File: src/rtl/fifo_arb_pkg.sv
// Shared types and width helpers for the FIFO write-port arbiter.
package fifo_arb_pkg;

   typedef enum logic {
      IDLE  = 1'b0,
      BURST = 1'b1
   } arb_state_t;

   // Index/counter width that never collapses to zero bits.
   function automatic int clog2w(input int n);
      return (n <= 2) ? 1 : $clog2(n);
   endfunction

endpackage

File: src/rtl/fifo_wr_arbiter_rr_picker.sv
// Round-robin picker: first requester at or after rr_ptr, wrapping modulo NUM_REQ.
module rr_picker
   import fifo_arb_pkg::*;
#(
   parameter int NUM_REQ = 4,
   localparam int IW     = clog2w(NUM_REQ)
) (
   input  logic [NUM_REQ-1:0] req,
   input  logic [IW-1:0]      rr_ptr,
   output logic               any_req,
   output logic [IW-1:0]      pick
);

   // Scan from the farthest offset down so the nearest requester wins last.
   always_comb begin
      logic [IW:0] idx;
      idx     = '0;
      pick    = '0;
      any_req = |req;
      for (int k = NUM_REQ - 1; k >= 0; k--) begin
         idx = {1'b0, rr_ptr} + (IW+1)'(k);
         if (idx >= (IW+1)'(NUM_REQ))
            idx = idx - (IW+1)'(NUM_REQ);
         if (req[idx[IW-1:0]])
            pick = idx[IW-1:0];
      end
   end

endmodule

File: src/rtl/fifo_wr_arbiter.sv
// Round-robin, burst-bounded arbiter sharing one FIFO write port.
module fifo_wr_arbiter
   import fifo_arb_pkg::*;
#(
   parameter int NUM_REQ    = 4,
   parameter int DATA_WIDTH = 8,
   parameter int MAX_BURST  = 4
) (
   input  logic                          clk,
   input  logic                          res,
   input  logic [NUM_REQ-1:0]            req,
   input  logic [NUM_REQ*DATA_WIDTH-1:0] req_data,
   output logic [NUM_REQ-1:0]            gnt,
   input  logic                          full,
   input  logic                          almost_full,
   output logic                          wr_en,
   output logic [DATA_WIDTH-1:0]         wdata,
   output logic                          busy
);

   localparam int IW = clog2w(NUM_REQ);
   localparam int CW = clog2w(MAX_BURST + 1);

   arb_state_t      state, state_nxt;
   logic [IW-1:0]   rr_ptr, rr_nxt;
   logic [IW-1:0]   owner, owner_nxt;
   logic [CW-1:0]   burst_cnt, cnt_nxt;
   logic [CW-1:0]   cnt_inc;
   logic [IW-1:0]   pick, gidx, owner_wrap, pick_wrap;
   logic            any_req, can_write, accept;
   logic [DATA_WIDTH-1:0] sel_data;

   rr_picker #(.NUM_REQ(NUM_REQ)) u_pick (
      .req     (req),
      .rr_ptr  (rr_ptr),
      .any_req (any_req),
      .pick    (pick)
   );

   // One free slot left is only safe if nothing is already in flight.
   assign can_write  = !full && !(almost_full && wr_en);
   assign cnt_inc    = burst_cnt + 1'b1;
   assign owner_wrap = (owner == IW'(NUM_REQ - 1)) ? '0 : owner + 1'b1;
   assign pick_wrap  = (pick  == IW'(NUM_REQ - 1)) ? '0 : pick  + 1'b1;
   assign busy       = (state == BURST);

   // Next-state, grant and bookkeeping for the IDLE/BURST machine.
   always_comb begin
      state_nxt = state;
      rr_nxt    = rr_ptr;
      owner_nxt = owner;
      cnt_nxt   = burst_cnt;
      gnt       = '0;
      gidx      = owner;
      accept    = 1'b0;
      if (!res) begin
         case (state)
            IDLE: begin
               if (any_req && can_write) begin
                  gidx      = pick;
                  gnt[pick] = 1'b1;
                  accept    = 1'b1;
                  owner_nxt = pick;
                  cnt_nxt   = CW'(1);
                  if (MAX_BURST == 1)
                     rr_nxt = pick_wrap;
                  else
                     state_nxt = BURST;
               end
            end
            BURST: begin
               if (!req[owner]) begin
                  state_nxt = IDLE;
                  rr_nxt    = owner_wrap;
               end else if (can_write) begin
                  gnt[owner] = 1'b1;
                  accept     = 1'b1;
                  cnt_nxt    = cnt_inc;
                  if (cnt_inc == CW'(MAX_BURST)) begin
                     state_nxt = IDLE;
                     rr_nxt    = owner_wrap;
                  end
               end
            end
            default: state_nxt = IDLE;
         endcase
      end
   end

   assign sel_data = req_data[gidx*DATA_WIDTH +: DATA_WIDTH];

   // State and arbitration registers.
   always_ff @(posedge clk or posedge res) begin
      if (res) begin
         state     <= IDLE;
         rr_ptr    <= '0;
         owner     <= '0;
         burst_cnt <= '0;
      end else begin
         state     <= state_nxt;
         rr_ptr    <= rr_nxt;
         owner     <= owner_nxt;
         burst_cnt <= cnt_nxt;
      end
   end

   // Registered FIFO write side; wdata holds when nothing is accepted.
   always_ff @(posedge clk or posedge res) begin
      if (res) begin
         wr_en <= 1'b0;
         wdata <= '0;
      end else begin
         wr_en <= accept;
         if (accept)
            wdata <= sel_data;
      end
   end

endmodule

File: config.mk
export PLATFORM = asap7
export DESIGN_NAME = fifo_wr_arbiter
export DESIGN_NICKNAME = d
export VERILOG_FILES = /design/src/rtl/fifo_arb_pkg.sv /design/src/rtl/fifo_wr_arbiter_rr_picker.sv /design/src/rtl/fifo_wr_arbiter.sv
export SDC_FILE = /design/constraint.sdc
export NUM_CORES = 1
export LEC_CHECK = 0
export ABC_AREA = 1
export BUFFER_PORTS_ARGS = -buffer_cell BUFx4_ASAP7_75t_R
export CAP_MARGIN = 0
export CORE_AREA = 0.8 0.8 7.8 8
export CORNER = WC
export DETAILED_ROUTE_END_ITERATION = 10
export DIE_AREA = 0 0 8.6 8.8
export PLACE_DENSITY = 0.78
export SYNTH_ARGS = -nofsm -noshare
export SYNTH_HDL_FRONTEND = slang
export SYNTH_SLANG_ARGS = --single-unit
File: constraint.sdc
# times in ps, capacitances in fF
create_clock -name clk -period 635 [get_ports clk]
set_input_delay 63.5 -clock clk [delete_from_list [all_inputs] [get_ports clk]]
set_output_delay 63.5 -clock clk [all_outputs]
set_load 1 [all_outputs]
## Yosys cells after proc, flatten, opt, wreduce, memory -nomap -nowiden

Index checks and enable logic that the tools add are counted.

- Add/subtract/negate cells: 9
- Order comparisons: 12
- Eq/ne operators: 7
- Shift-type cells: 1
- Multiplexer cells: 47
- Bitwise logic cells: 2
- Reduce and logical (&&, ||, !) cells: 10

Operator list:

| operator | count |
|---|---|
| variable part select 32 x 6 -> 8 bit | 1 |
| two-way mux 2 bit | 15 |
| < comparator 2 x 3 -> 1 bit (second input constant) | 6 |
| two-way mux 4 bit | 4 |
| two-way mux 1 bit | 14 |
| binary-select mux 1 bit (select 2 bit) | 5 |
| >= comparator 3 bit (second input constant) | 3 |
| two-way mux 3 bit | 3 |
| case mux 4 bit (2 select lines) | 1 |
| AND reduction 4 bit | 2 |
| subtractor 2 x 1 -> 2 bit (second input constant) | 4 |
| adder 2 x 2 -> 3 bit (second input constant) | 2 |
| inequality test 2 x 1 -> 1 bit (second input constant) | 3 |
| case mux 3 bit (2 select lines) | 1 |
| logical AND 1 bit | 5 |
| demux 1 bit (select 2 bit) | 2 |
| >= comparator 2 x 1 -> 1 bit (second input constant) | 2 |
| inequality test 2 bit (second input constant) | 2 |
| case mux 1 bit (2 select lines) | 2 |
| OR reduction 4 bit | 1 |
| adder 2 x 1 -> 3 bit (second input constant) | 1 |
| adder 3 x 1 -> 3 bit (second input constant) | 1 |
| equality test 3 bit (second input constant) | 1 |
| >= comparator 2 x 3 -> 1 bit (second input constant) | 1 |
| 4 further kinds | 6 |

- Flip-flop bits (word level): 17
- Bits of input ports: 40

## Logic depth before layout (Yosys ltp)

Gate-level depths: netlist (run 1).

- Word-level depth: 16
- Depth in mapped cells: 13
- Gate-level depth less buffers: 12

## Modules after synthesis

Synthesis (run 1) repeated with hierarchy kept, for this count alone.

- Cell total of the unflattened synthesis: 230
- Area total of the unflattened synthesis: 26.652 um^2

Modules (own cells, without submodules):

| module | times used | cells each | area an instance (um^2) | seq. area each (um^2) |
|---|---|---|---|---|
| fifo_wr_arbiter | 1 | 184 | 21.797 | 6.444 |
| rr_picker | 1 | 46 | 4.855 | 0.000 |

## Least setup slack after synthesis (run 1)

OpenSTA, ideal clock, no wires.

- Kind: reg2reg
- Start: register rr_ptr[0]
- End: register wdata[0]
- Library setup time: 36.5 ps
- Arrival time: 463.5 ps
- Required time: 598.5 ps
- Path slack: 135.0 ps
- Stages on the path, launching flop included: 14
- Path buffers: 1
- Period minus slack after synthesis: 500.0 ps
- Cells stage by stage: DFFASRHQNx1 -> INVx2 -> NAND2x1 -> AOI21x1 -> NOR2x1 -> INVx2 -> AOI21x1 -> NAND2x1 -> NAND2x1 -> AOI21x1 -> BUFx6f -> AND2x4 -> OAI21x1 -> OAI21x1

- Longest elaborated chain between the ends: 13

Ends and longest elaborated chain:

| what | line | RTL |
|---|---|---|
| from (decl) | fifo_wr_arbiter.sv:25 | `logic [IW-1:0] rr_ptr, rr_nxt;` |
| from (signal assigned) | fifo_wr_arbiter.sv:101 | `rr_ptr <= rr_nxt;` |
| adder 2 x 2 -> 3 bit | fifo_wr_arbiter_rr_picker.sv:21 | `idx = {1'b0, rr_ptr} + (IW+1)'(k);` |
| >= comparator 3 bit or subtractor 2 x 1 -> 2 bit (tied branches) | fifo_wr_arbiter_rr_picker.sv:22, fifo_wr_arbiter_rr_picker.sv:23 |  |
| two-way mux 2 bit | fifo_wr_arbiter_rr_picker.sv:22 | `if (idx >= (IW+1)'(NUM_REQ))` |
| binary-select mux 1 bit (select 2 bit) | fifo_wr_arbiter_rr_picker.sv:24 | `if (req[idx[IW-1:0]])` |
| two-way mux 1 bit (not written as such) | fifo_wr_arbiter_rr_picker.sv:24 |  |
| two-way mux 2 bit (3 in a row) | fifo_wr_arbiter_rr_picker.sv:24 |  |
| two-way mux 2 bit (*) | fifo_wr_arbiter_rr_picker.sv:24 |  |
| two-way mux 2 bit (*) (3 in a row) | n/a |  |
| variable part select 32 x 6 -> 8 bit (*) | fifo_wr_arbiter.sv:90 | `assign sel_data = req_data[gidx*DATA_WIDTH +: DATA_WIDTH];` |
| to (signal assigned) | fifo_wr_arbiter.sv:115 | `wdata <= sel_data;` |
| to (decl) | fifo_wr_arbiter.sv:17 | `output logic [DATA_WIDTH-1:0] wdata,` |

Every way passes the cells marked *; elsewhere a longest branch is shown, timed or not. The select of a mux whose other input is x is not followed.
A chain may end at the register's enable or synchronous reset.

## Worst setup path in the final report (run 1)

- Start: register rr_ptr[0]
- End: output port gnt[0]

- Longest elaborated chain between the ends: 16

Ends and longest elaborated chain:

| what | line | RTL |
|---|---|---|
| adder 2 x 2 -> 3 bit | fifo_wr_arbiter_rr_picker.sv:21 |  |
| >= comparator 3 bit or subtractor 2 x 1 -> 2 bit (tied branches) | fifo_wr_arbiter_rr_picker.sv:22, fifo_wr_arbiter_rr_picker.sv:23 |  |
| two-way mux 2 bit | fifo_wr_arbiter_rr_picker.sv:22 |  |
| binary-select mux 1 bit (select 2 bit) | fifo_wr_arbiter_rr_picker.sv:24 |  |
| two-way mux 1 bit (not written as such) | fifo_wr_arbiter_rr_picker.sv:24 |  |
| two-way mux 2 bit (3 in a row) | fifo_wr_arbiter_rr_picker.sv:24 |  |
| two-way mux 2 bit (*) | fifo_wr_arbiter_rr_picker.sv:24 |  |
| < comparator 2 x 3 -> 1 bit (not written as such) or >= comparator 2 x 1 -> 1 bit (tied branches) | fifo_wr_arbiter.sv:61 | `gnt[pick] = 1'b1;` |
| logical AND 1 bit (not written as such) | fifo_wr_arbiter.sv:61 |  |
| two-way mux 1 bit (not written as such) | fifo_wr_arbiter.sv:61 |  |
| demux 1 bit (select 2 bit) (*) | fifo_wr_arbiter.sv:61 |  |
| two-way mux 4 bit (*) | fifo_wr_arbiter.sv:59 | `if (any_req && can_write) begin` |
| case mux 4 bit (2 select lines) (*) | fifo_wr_arbiter.sv:57 | `case (state)` |
| two-way mux 4 bit (*) | fifo_wr_arbiter.sv:56 | `if (!res) begin` |
| to (decl) | fifo_wr_arbiter.sv:13 | `output logic [NUM_REQ-1:0] gnt,` |

Marked as above.

==> results of run 1 <==
==> report_power, final <==
group	switching, uW	total, uW	internal (uW)
combinational	90.6	164	72.8
sequential	9.52	50.2	40.6
clock	8.13	17.1	8.95
==> cells in the mapped netlist <==
| master | count |
|---|---|
| INVx1 | 44 |
| NOR2x1 | 23 |
| NAND2x1 | 25 |
| OAI21x1 | 36 |
| NAND2x2 | 1 |
| BUFx3 | 2 |
| AO21x1 | 10 |
| AND2x2 | 20 |
| AND2x4 | 3 |
| OR4x1 | 1 |
| AOI22x1 | 1 |
| XNOR2x2 | 1 |
| XOR2x1 | 1 |
| BUFx2 | 3 |
| BUFx5 | 1 |
| BUFx6f | 4 |
| AO32x1 | 3 |
| AOI21x1 | 9 |
| OA21x2 | 5 |
| BUFx4f | 1 |
| AND3x1 | 6 |
| DFFASRHQNx1 | 17 |
| BUFx12f | 1 |
| INVx2 | 4 |
| OR2x2 | 1 |
| INVx5 | 1 |
| NOR3x1 | 1 |
| TIEHIx1 | 1 |
==> cell type report <==
type                            count  area share, %
Multi-Input combinational cell    147           46.3
Sequential cell                    17           20.0
Timing Repair Buffer               59           18.3
Inverter                           49           7.03
Tap cell                           52           4.72
Tie cell                           17           2.31
Clock buffer                        4           1.32
==> path summary, 6_finish.rpt <==
path,startpoint,to,slack (ps),cells past startpoint
worst max-delay path,rr_ptr[0],gnt[0],25,10
worst min-delay path,res,busy,46,3
worst max register to register,rr_ptr[0],wdata[3],70,13
worst min register to register,wdata[2],wdata[2],104,3
max in group asynchronous,res,wdata[4],546,3
min in group clk,req_data[26],wdata[2],53,5
==> stage by stage <==
stage	setup WS, ps	util [%]	cell area, sq um	hold WS (ps)	std cells
floorplan	135	-	25.8	96.0	242
global placement	82.5	64.9	31.7	104	341
detailed placement	75.4	64.9	31.7	105	341
CTS	24.3	65.7	32.1	47.0	345
global route	0.583	65.7	32.1	43.2	345
finish	25.0	65.7	32.1	46.4	345
==> layer usage <==
layer	global-route usage, %	vias up	wire length (microns)
M4	3.86	26	52
M1	-	811	-
M7	0	-	0
M2	17.3	979	167
M5	2.41	0	16
M6	0	0	0
M3	15.7	119	220
==> flip-flops by register name, summed over array words and instances (netlist names) <==
register	count
rr_ptr	2
burst_cnt	3
wr_en	1
wdata	8
owner	2
busy	1
==> kinds of logic (layout without fill, tap and decap cells) <==
family	Yosys count	after routing	synth area share [%]
and+or+nand+nor	81	81	29.5
AOI/OAI and AO/OA	64	64	28.4
buffers and inverters	61	112	14.9
DFF	17	17	25.7
xor gates and xnor gates	2	2	1.34
other	1	17	0.174
==> worst reg2reg max path, stage by stage (launching register included) <==
cell	delay, ps
DFFASRHQNx1	109
BUFx2	70
NOR2x1	36
NAND2x1	30
OAI21x1	26
NOR2x1	24
AOI21x1	17
NAND2x1	23
NAND2x1	24
AOI21x1	20
BUFx5	64
AND2x2	60
OAI21x1	17
OAI21x1	22
==> metrics.md, run 1 <==
| Metric | Value |
|---|---|
| Run status | finished, final reports clean |
| CP arrival | 546 ps |
| DRT iter0 DRCs | 13 |
| Worst setup SP type | flop |
| Clk Latency, worst-skew pair | 68 ps |
| Multi-input logic area | 14.9 sq um |
| DP Wirelength | 386 microns |
| Tcrit/Tclk final | 96.1% |
| Resize count post-CTS | 0 |
| Global-route wire length before repair | 808 microns |
| GRT overflow | 0 |
| DRC Markers | 0 |
| Core area | 48.9 sq um |
| Pin count of the biggest net entering global routing | 34 |
| Hold crit path type | in2async |
| Hold-fix buffers, CTS | 0 |
| Final Power | 231 uW |
| Clk_skew | 9.19 ps |
| Seq/Total Area, Yosys | 25.7% |
| Nets@finish | 334 |
| Final wirelength | 456 microns |
| First-pass DRT Iterations | 2 |
| Worst-path clk slew | 53 ps |
| Most frequent cells in the layout | BUFx4 (53), INVx1 (44), OAI21x1 (36) |
| Synth top area cells | DFFASRHQNx1 (26%), OAI21x1 (17%), NAND2x1 (8.7%) |
| Critical Path Slowest Stage Cell | DFFASRHQNx1 |
| Syn_area_per_cell | 0.111 sq um |
| Total number of H-tree levels | 1 |
| Leakage | 0.340 uW |
| All-Layer GR Usage | 8.07% |
| Slew @ Worst Pin | 175 ps |
| Worst vdd ir | 0.00191 V |
| # Max-Cap Violations | 0 |
| Top cell type's share of synthesized area | 25.7% |
| Die Y-Extent | 8.80 microns |
| Via Count | 1935 |
| Clock Tree Buf Depth | 2 |
| Crit-path leading delay family | buffers and inverters |
| Mapped Area | 25.1 sq um |
| # rows | 26 |
| Fin crit period | 610 ps |
| Reg area | 6.44 sq um |
| CTS root buffer | BUFx2 |
| Number of synthesized register bits | 17 |
| CTS tree | done |
| Pwr/cell area | 7180 mW/mm^2 |
| CTS sink cnt | 17 |
| Die extent in x | 8.60 microns |
| Final setup viols | 0 |
| Total inserted antenna cells | 0 |
| Crit path buf inv count | 3 |
| Vias per inst | 5.61 |
| Yosys cell types | 28 |
| Wire length per cell | 1.32 microns |
| Slew margin rel. | 45.5% |
| Critical Path, Cell by Cell | BUFx2 > XNOR2x2 > NOR2x1 > OR2x2 > OAI21x1 > NAND2x1 > INVx1 > AO21x1 > AND2x2 > BUFx4 |
| DIE AREA | 75.7 sq um |
| Starting Density | 51.3% |
| I/O Buffers | 53 |
| FILL cells | 293 |
| Post-CTS Setup Inserts | 0 |
| Num CTS Buffers | 3 |
| Post-route ant nets | 0 |
| Critical path endpoint category | primary output |
| Max Clk Rate | 1640 MHz |
| Top-level port count | 54 |
| Ys Warns | 1 |
| Vias in the first global route | 1954 |
| GP Congestion | 0.573 |
| Worst-path maximum fanout | 9 |
| Mapped Cells | 226 |
| Setup TNS | 0 ps |
| Critical path class | reg2out |
| Hold Vio Cnt, Final | 0 |
| CP peak stage delay | 109 ps |
| Share of cells above drive strength 1 | 33.8% |
| Critical path data required time | 572 ps |
| RSZ-0062 raised after global routing | false |
| Cell taking the most area after synthesis | DFFASRHQNx1 |
| Most common cell after layout, fill and taps aside | BUFx4 |
| Layout area overhead | 28.1% |
| Max Slew Vio Count | 0 |
Note: power is estimated with default switching activity, not from simulation.
==> run 2, diff against run 1 <==
--- a/config.mk
+++ b/config.mk
@@ -8,11 +8,11 @@
 export ABC_AREA = 1
 export BUFFER_PORTS_ARGS = -buffer_cell BUFx4_ASAP7_75t_R
 export CAP_MARGIN = 0
-export CORE_AREA = 0.8 0.8 7.8 8
+export CORE_AREA = 0.8 0.8 7.5 7.7
 export CORNER = WC
 export DETAILED_ROUTE_END_ITERATION = 10
-export DIE_AREA = 0 0 8.6 8.8
-export PLACE_DENSITY = 0.78
+export DIE_AREA = 0 0 8.3 8.5
+export PLACE_DENSITY = 0.84
 export SYNTH_ARGS = -nofsm -noshare
 export SYNTH_HDL_FRONTEND = slang
 export SYNTH_SLANG_ARGS = --single-unit
==> constraint.sdc (replaced) <==
# times in ps, capacitances in fF
create_clock -name clk -period 715 [get_ports clk]
set_input_delay 71.5 -clock clk [delete_from_list [all_inputs] [get_ports clk]]
set_output_delay 71.5 -clock clk [all_outputs]
set_load 1 [all_outputs]
==> metrics.md, run 2 (synthesized netlist as in run 1, its figures left out) <==
| Metric | Value |
|---|---|
| Max FFs per register | 8 (unchanged) |
| Gr busiest metal | M2 |
| Slew @ Worst Pin | 177 ps (+2.11 ps) |
| Crit path buf inv count | 3 (unchanged) |
| CP arrival | 559 ps (+13 ps) |
| Largest regs | wdata x8, burst_cnt x3 |
| Clock Tree Buf Depth | 2 (unchanged) |
| Fin crit period | 631 ps |
| # Max-Cap Violations | 0 (unchanged) |
| FILL cells | 245 (-16%) |
| CP Depth | 11 (+1) |
| GR Util M3 | 17.3% (+1.6 points) |
| DP Wirelength | 388 microns (+0.49%) |
| Dpl ws | 116 ps (+40.8 ps) |
| Clock group share of total power | 5.6% (-1.8 points) |
| GRT overflow | 0 (unchanged) |
| M2 usage | 17.7% (+0.41 points) |
| Hold crit path type | in2async |
| Hold Vio Cnt, Final | 0 (unchanged) |
| Top reg by flops | wdata |
| Wire length per cell | 1.30 microns (-2.0%) |
| Worst-path clk slew | 46 ps (-7 ps) |
| Worst vdd ir | 0.00155 V (-19%) |
| Critical Path Slowest Stage Cell | DFFASRHQNx1 |
| Vias per inst | 5.54 (-1.2%) |
| Reg area | 6.44 sq um (unchanged) |
| Clk Latency, worst-skew pair | 67 ps (-2 ps) |
| Share of cells above drive strength 1 | 33.6% (-0.23 points) |
| Slew margin rel. | 44.8% (-0.66 points) |
| Max Slew Vio Count | 0 (unchanged) |
| Pwr/cell area | 6310 mW/mm^2 (-12%) |
| Tcrit/Tclk final | 88.2% |
| Top-level port count | 54 (unchanged) |
| Psw | 95.7 uW (-12%) |
| DRC Markers | 0 (unchanged) |
| Resize count post-CTS | 0 (unchanged) |
| Critical path endpoint category | primary output |
| Most frequent cells in the layout | BUFx4 (53), INVx1 (44), OAI21x1 (36) |
| RSZ-0062 raised after global routing | false |
| Total number of H-tree levels | 1 (unchanged) |
| Max Clk Rate | 1590 MHz |
| Crit-path leading delay family | simple AND/OR/NAND/NOR gates |
| Multi-input logic area | 14.9 sq um (unchanged) |
| Via Count | 1895 (-2.1%) |
| Routed M4 length | 56 microns (+7.7%) |
| R2R Setup Slk | 108 ps (+38 ps) |
| Post-CTS Setup Inserts | 0 (unchanged) |
| I/O Buffers | 53 (unchanged) |
| Nets@finish | 333 (-0.30%) |
| Most common cell after layout, fill and taps aside | BUFx4 |
| Final setup viols | 0 (unchanged) |
| Pint | 105 uW (-14%) |
| Starting Density | 56.0% (+4.7 points) |
| Hold-fix buffers, CTS | 0 (unchanged) |
| # rows | 25 (-3.8%) |
| GP Congestion | 0.558 (-2.6%) |
| Critical path class | reg2out |
| R2R depth | 13 (unchanged) |
| Final Worst Setup Slack | 84.1 ps (+59.1 ps) |
| CTS sink cnt | 17 (unchanged) |
| Clk_skew | 5.62 ps (-3.57 ps) |
| All-Layer GR Usage | 8.61% (+0.55 points) |
| Total inserted antenna cells | 0 (unchanged) |
| First-pass DRT Iterations | 3 (+1) |
| Layout area overhead | 27.0% |
| Net Sw Frac | 47.7% (+0.79 points) |
| Pin count of the biggest net entering global routing | 34 (unchanged) |
| Setup TNS | 0 ps (unchanged) |
| Worst-path maximum fanout | 7 (-2) |
| Leakage | 0.335 uW (-1.4%) |
| DIE AREA | 70.6 sq um (-6.8%) |
| Wl on M2 | 159 microns (-4.8%) |
| CTS root buffer | BUFx2 |
| Critical Path, Cell by Cell | BUFx2 > NOR2x1 > NAND2x1 > OAI21x1 > NOR2x1 > OAI21x1 > NAND2x1 > INVx1 > AO21x1 > AND2x2 > BUFx4 |
| Sequential share of power | 22.4% (+0.7 points) |
| Global-route wire length before repair | 770 microns (-4.7%) |
| WL M3 | 209 microns (-5.0%) |
| Die Y-Extent | 8.50 microns (-3.4%) |
| Core area | 44.8 sq um (-8.3%) |
| GR Layer Usage M4 | 4.00% (+0.13 points) |
| Reg2reg end | wdata[6] |
| Post-route ant nets | 0 (unchanged) |
| Worst setup SP type | flop |
| Critical path data required time | 644 ps (+72 ps) |
| Worst R2R Start | rr_ptr[0] |
| Num CTS Buffers | 3 (unchanged) |
| Gate power share | 72.0% (+1.1 points) |
| CP peak stage delay | 124 ps (+15 ps) |
| CTS tree | done |
| Run status | finished, final reports clean |
| Vias in the first global route | 1887 (-3.4%) |
| DRT iter0 DRCs | 11 (-2) |
| Final wirelength | 443 microns (-2.9%) |
| Die extent in x | 8.30 microns (-3.5%) |
==> run 2: cell types whose count changed in the layout (fill, tap and decap cells not counted) <==
cell    change
BUFx3       +1
BUFx5       -1
BUFx10      -1
==> run 2: cell type report <==
type                    count  share of cell area (%)
multi-input cells         147                    46.7
tie cells                  17                    2.33
inverters                  49                    7.09
clock buffers               4                   0.915
repair buffers             58                    18.2
flip-flops and latches     17                    20.2
well taps                  50                    4.58
==> run 2: worst max path at each step <==
stage | startpoint | endpoint | slack, ps
final | rr_ptr[0] | gnt[0] | 84
after global routing | rr_ptr[0] | gnt[0] | 58
after CTS | rr_ptr[0] | gnt[0] | 86
after detailed placement | rr_ptr[0] | wdata[5] | 116
after global placement | rr_ptr[0] | wdata[0] | 121
after floorplan | rr_ptr[0] | wdata[0] | 215
==> run 2: power groups by stage <==
stage / clock network, uW / registers, uW / logic (uW)
floorplan: 0 / 42.2 / 132
global placement: 0 / 45.7 / 144
detailed placement: 0 / 45.9 / 145
CTS: 11.5 / 45.1 / 145
global route: 12.2 / 45.9 / 153
finish: 11.3 / 45.0 / 145
==> run 2: layer usage <==
layer	vias up	part of all wire, %
M7	-	0
M6	0	0
M5	0	4.1
M4	22	13
M3	111	47
M2	954	36
M1	808	-
==> run 2: worst reg2reg max path: stages, from the launching register on <==
cell	delay [ps]
DFFASRHQNx1	124
BUFx2	72
NOR2x1	33
NAND2x1	30
OAI21x1	28
NOR2x1	25
AOI21x1	18
NAND2x1	23
NAND2x1	23
AOI21x1	20
BUFx3	83
AND2x2	61
NOR2x1	20
OAI21x1	20
==> run 2: metrics by stage <==
stage | util [%] | cells | power, uW | hold slack, ps | instance area, sq um
final | 71.1 | 342 | 201 | 49.4 | 31.9
after global routing | 71.1 | 342 | 211 | 50.5 | 31.9
after CTS | 71.1 | 342 | 202 | 50.2 | 31.9
after detailed placement | 70.4 | 338 | 191 | 105 | 31.6
after global placement | 70.4 | 338 | 190 | 105 | 31.6
after floorplan | - | 242 | 174 | 104 | 25.8
==> run 3, diff against run 2 <==
--- a/config.mk
+++ b/config.mk
@@ -10,6 +10,7 @@
 export CAP_MARGIN = 0
 export CORE_AREA = 0.8 0.8 7.5 7.7
 export CORNER = WC
+export CTS_BUF_LIST = BUFx4_ASAP7_75t_R
 export DETAILED_ROUTE_END_ITERATION = 10
 export DIE_AREA = 0 0 8.3 8.5
 export PLACE_DENSITY = 0.84
==> metrics.md, run 3 (synthesized netlist as in run 1, its figures left out) <==
| Metric | Value |
|---|---|
| Run status | finished, final reports clean |
| Worst-path maximum fanout | 7 (unchanged) |
| DP Wirelength | 388 microns (unchanged) |
| Fin crit period | 632 ps (+1.52 ps) |
| Critical Path Slowest Stage Cell | DFFASRHQNx1 |
| Nets@finish | 333 (unchanged) |
| Critical Path, Cell by Cell | BUFx2 > NOR2x1 > NAND2x1 > OAI21x1 > NOR2x1 > OAI21x1 > NAND2x1 > INVx1 > AO21x1 > AND2x2 > BUFx4 |
| Total inserted antenna cells | 0 (unchanged) |
| Share of cells above drive strength 1 | 33.6% (unchanged) |
| Hold WS | 48.4 ps (-1.04 ps) |
| Tcrit/Tclk final | 88.5% (+0.21 points) |
| Clk_skew | 3.66 ps (-1.95 ps) |
| GRT overflow | 0 (unchanged) |
| Post-CTS Setup Inserts | 0 (unchanged) |
| Num CTS Buffers | 3 (unchanged) |
| Die Y-Extent | 8.50 microns (unchanged) |
| DRC Markers | 0 (unchanged) |
| Worst setup SP type | flop |
| # rows | 25 (unchanged) |
| Dpl ws | 116 ps (unchanged) |
| Core area | 44.8 sq um (unchanged) |
| Top-level port count | 54 (unchanged) |
| Clk Latency, worst-skew pair | 73 ps (+7 ps) |
| CTS root buffer | BUFx4 |
| Final wirelength | 448 microns (+1.1%) |
| I/O Buffers | 53 (unchanged) |
| GP Congestion | 0.558 (unchanged) |
| Pin count of the biggest net entering global routing | 34 (unchanged) |
| Largest regs | wdata x8, burst_cnt x3 |
| Resize count post-CTS | 0 (unchanged) |
| # Max-Cap Violations | 0 (unchanged) |
| CP arrival | 561 ps (+2 ps) |
| Critical path endpoint category | primary output |
| Hold Vio Cnt, Final | 0 (unchanged) |
| All-Layer GR Usage | 8.71% (+0.096 points) |
| DIE AREA | 70.6 sq um (unchanged) |
| Layout area overhead | 27.4% |
| Final setup viols | 0 (unchanged) |
| Total number of H-tree levels | 1 (unchanged) |
| Worst vdd ir | 0.00161 V (+4.1%) |
| CTS tree | done |
| Hold-fix buffers, CTS | 0 (unchanged) |
| Vias in the first global route | 1897 (+0.53%) |
| Die extent in x | 8.30 microns (unchanged) |
| DRT iter0 DRCs | 23 (+12) |
| CP peak stage delay | 119 ps (-5 ps) |
| Critical path data required time | 644 ps (about the same) |
| Setup TNS | 0 ps (unchanged) |
| Max Slew Vio Count | 0 (unchanged) |
| Top reg by flops | wdata |
| Final Worst Setup Slack | 82.6 ps (-1.52 ps) |
| Slew margin rel. | 44.6% (-0.18 points) |
| Worst-path clk slew | 31 ps (-15 ps) |
| Via Count | 1904 (+0.47%) |
| Critical path class | reg2out |
| RSZ-0062 raised after global routing | false |
| CTS sink cnt | 17 (unchanged) |
| Worst R2R Start | rr_ptr[0] |
| Slew @ Worst Pin | 177 ps (+0.578 ps) |
| Leakage | 0.338 uW (+0.84%) |
| Max Clk Rate | 1580 MHz (-0.24%) |
| Global-route wire length before repair | 775 microns (+0.65%) |
| Wire length per cell | 1.31 microns (+1.1%) |
| Post-route ant nets | 0 (unchanged) |
| Hold crit path type | in2async |
| Vias per inst | 5.57 (+0.47%) |
| Crit path buf inv count | 3 (unchanged) |
| Pwr/cell area | 6400 mW/mm^2 (+1.5%) |
| Clock Tree Buf Depth | 2 (unchanged) |
| Starting Density | 56.0% (unchanged) |
| Crit-path leading delay family | simple AND/OR/NAND/NOR gates |
| Most frequent cells in the layout | BUFx4 (57), INVx1 (44), OAI21x1 (36) |
| CP startpoint | rr_ptr[0] |
| Max FFs per register | 8 (unchanged) |
| First-pass DRT Iterations | 3 (unchanged) |
| Most common cell after layout, fill and taps aside | BUFx4 |
## run 3: power breakdown
part | internal, uW | total, uW | switching (uW)
logic | 64.3 | 145 | 80.1
registers | 36.2 | 45.2 | 8.96
clock network | 7.85 | 14.9 | 7.02
total | 108 | 205 | 96.0
## run 3: path summary, 6_finish.rpt
| check | to | slack [ps] | cells after the start |
|---|---|---|---|
| min reg2reg | wdata[5] | 105 | 3 |
| max reg2reg | wdata[6] | 112 | 13 |
| min | rr_ptr[1] | 48 | 2 |
| max | gnt[0] | 83 | 11 |
| max in group asynchronous | wdata[2] | 538 | 3 |
| min in group clk | wdata[7] | 62 | 5 |
## run 3: area by class of cell
type,instances,area [sq um]
inverters,49,2.26
tie cells,17,0.744
multi-input cells,147,14.9
fillers,241,12.9
flip-flops and latches,17,6.44
clock buffers,4,0.408
well taps,50,1.46
repair buffers,58,5.79
## run 3: per-layer routing
metal / vias to the layer above / wire, microns / GRT usage [%]
M1: 808 / - / -
M2: 963 / 158 / 17.7
M3: 109 / 211 / 17.6
M4: 24 / 60 / 4.18
M5: 0 / 17 / 3.00
M6: 0 / 0 / 0
M7: - / 0 / 0
## run 3: worst reg2reg max path, stage by stage (launching register included)
cell and delay [ps]:
DFFASRHQNx1 119, BUFx2 72, NOR2x1 33, NAND2x1 30
OAI21x1 28, NOR2x1 25, AOI21x1 18, NAND2x1 23
NAND2x1 23, AOI21x1 20, BUFx3 83, AND2x2 61
NOR2x1 20, OAI21x1 20
## run 3: per-stage QoR
step                      utilization [%]  total power (uW)  std cells  cell area, sq um
after floorplan                         -               174        242              25.8
after global placement               70.4               190        338              31.6
after detailed placement             70.4               191        338              31.6
after CTS                            71.3               206        342              32.0
after global routing                 71.3               215        342              32.0
final                                71.3               205        342              32.0
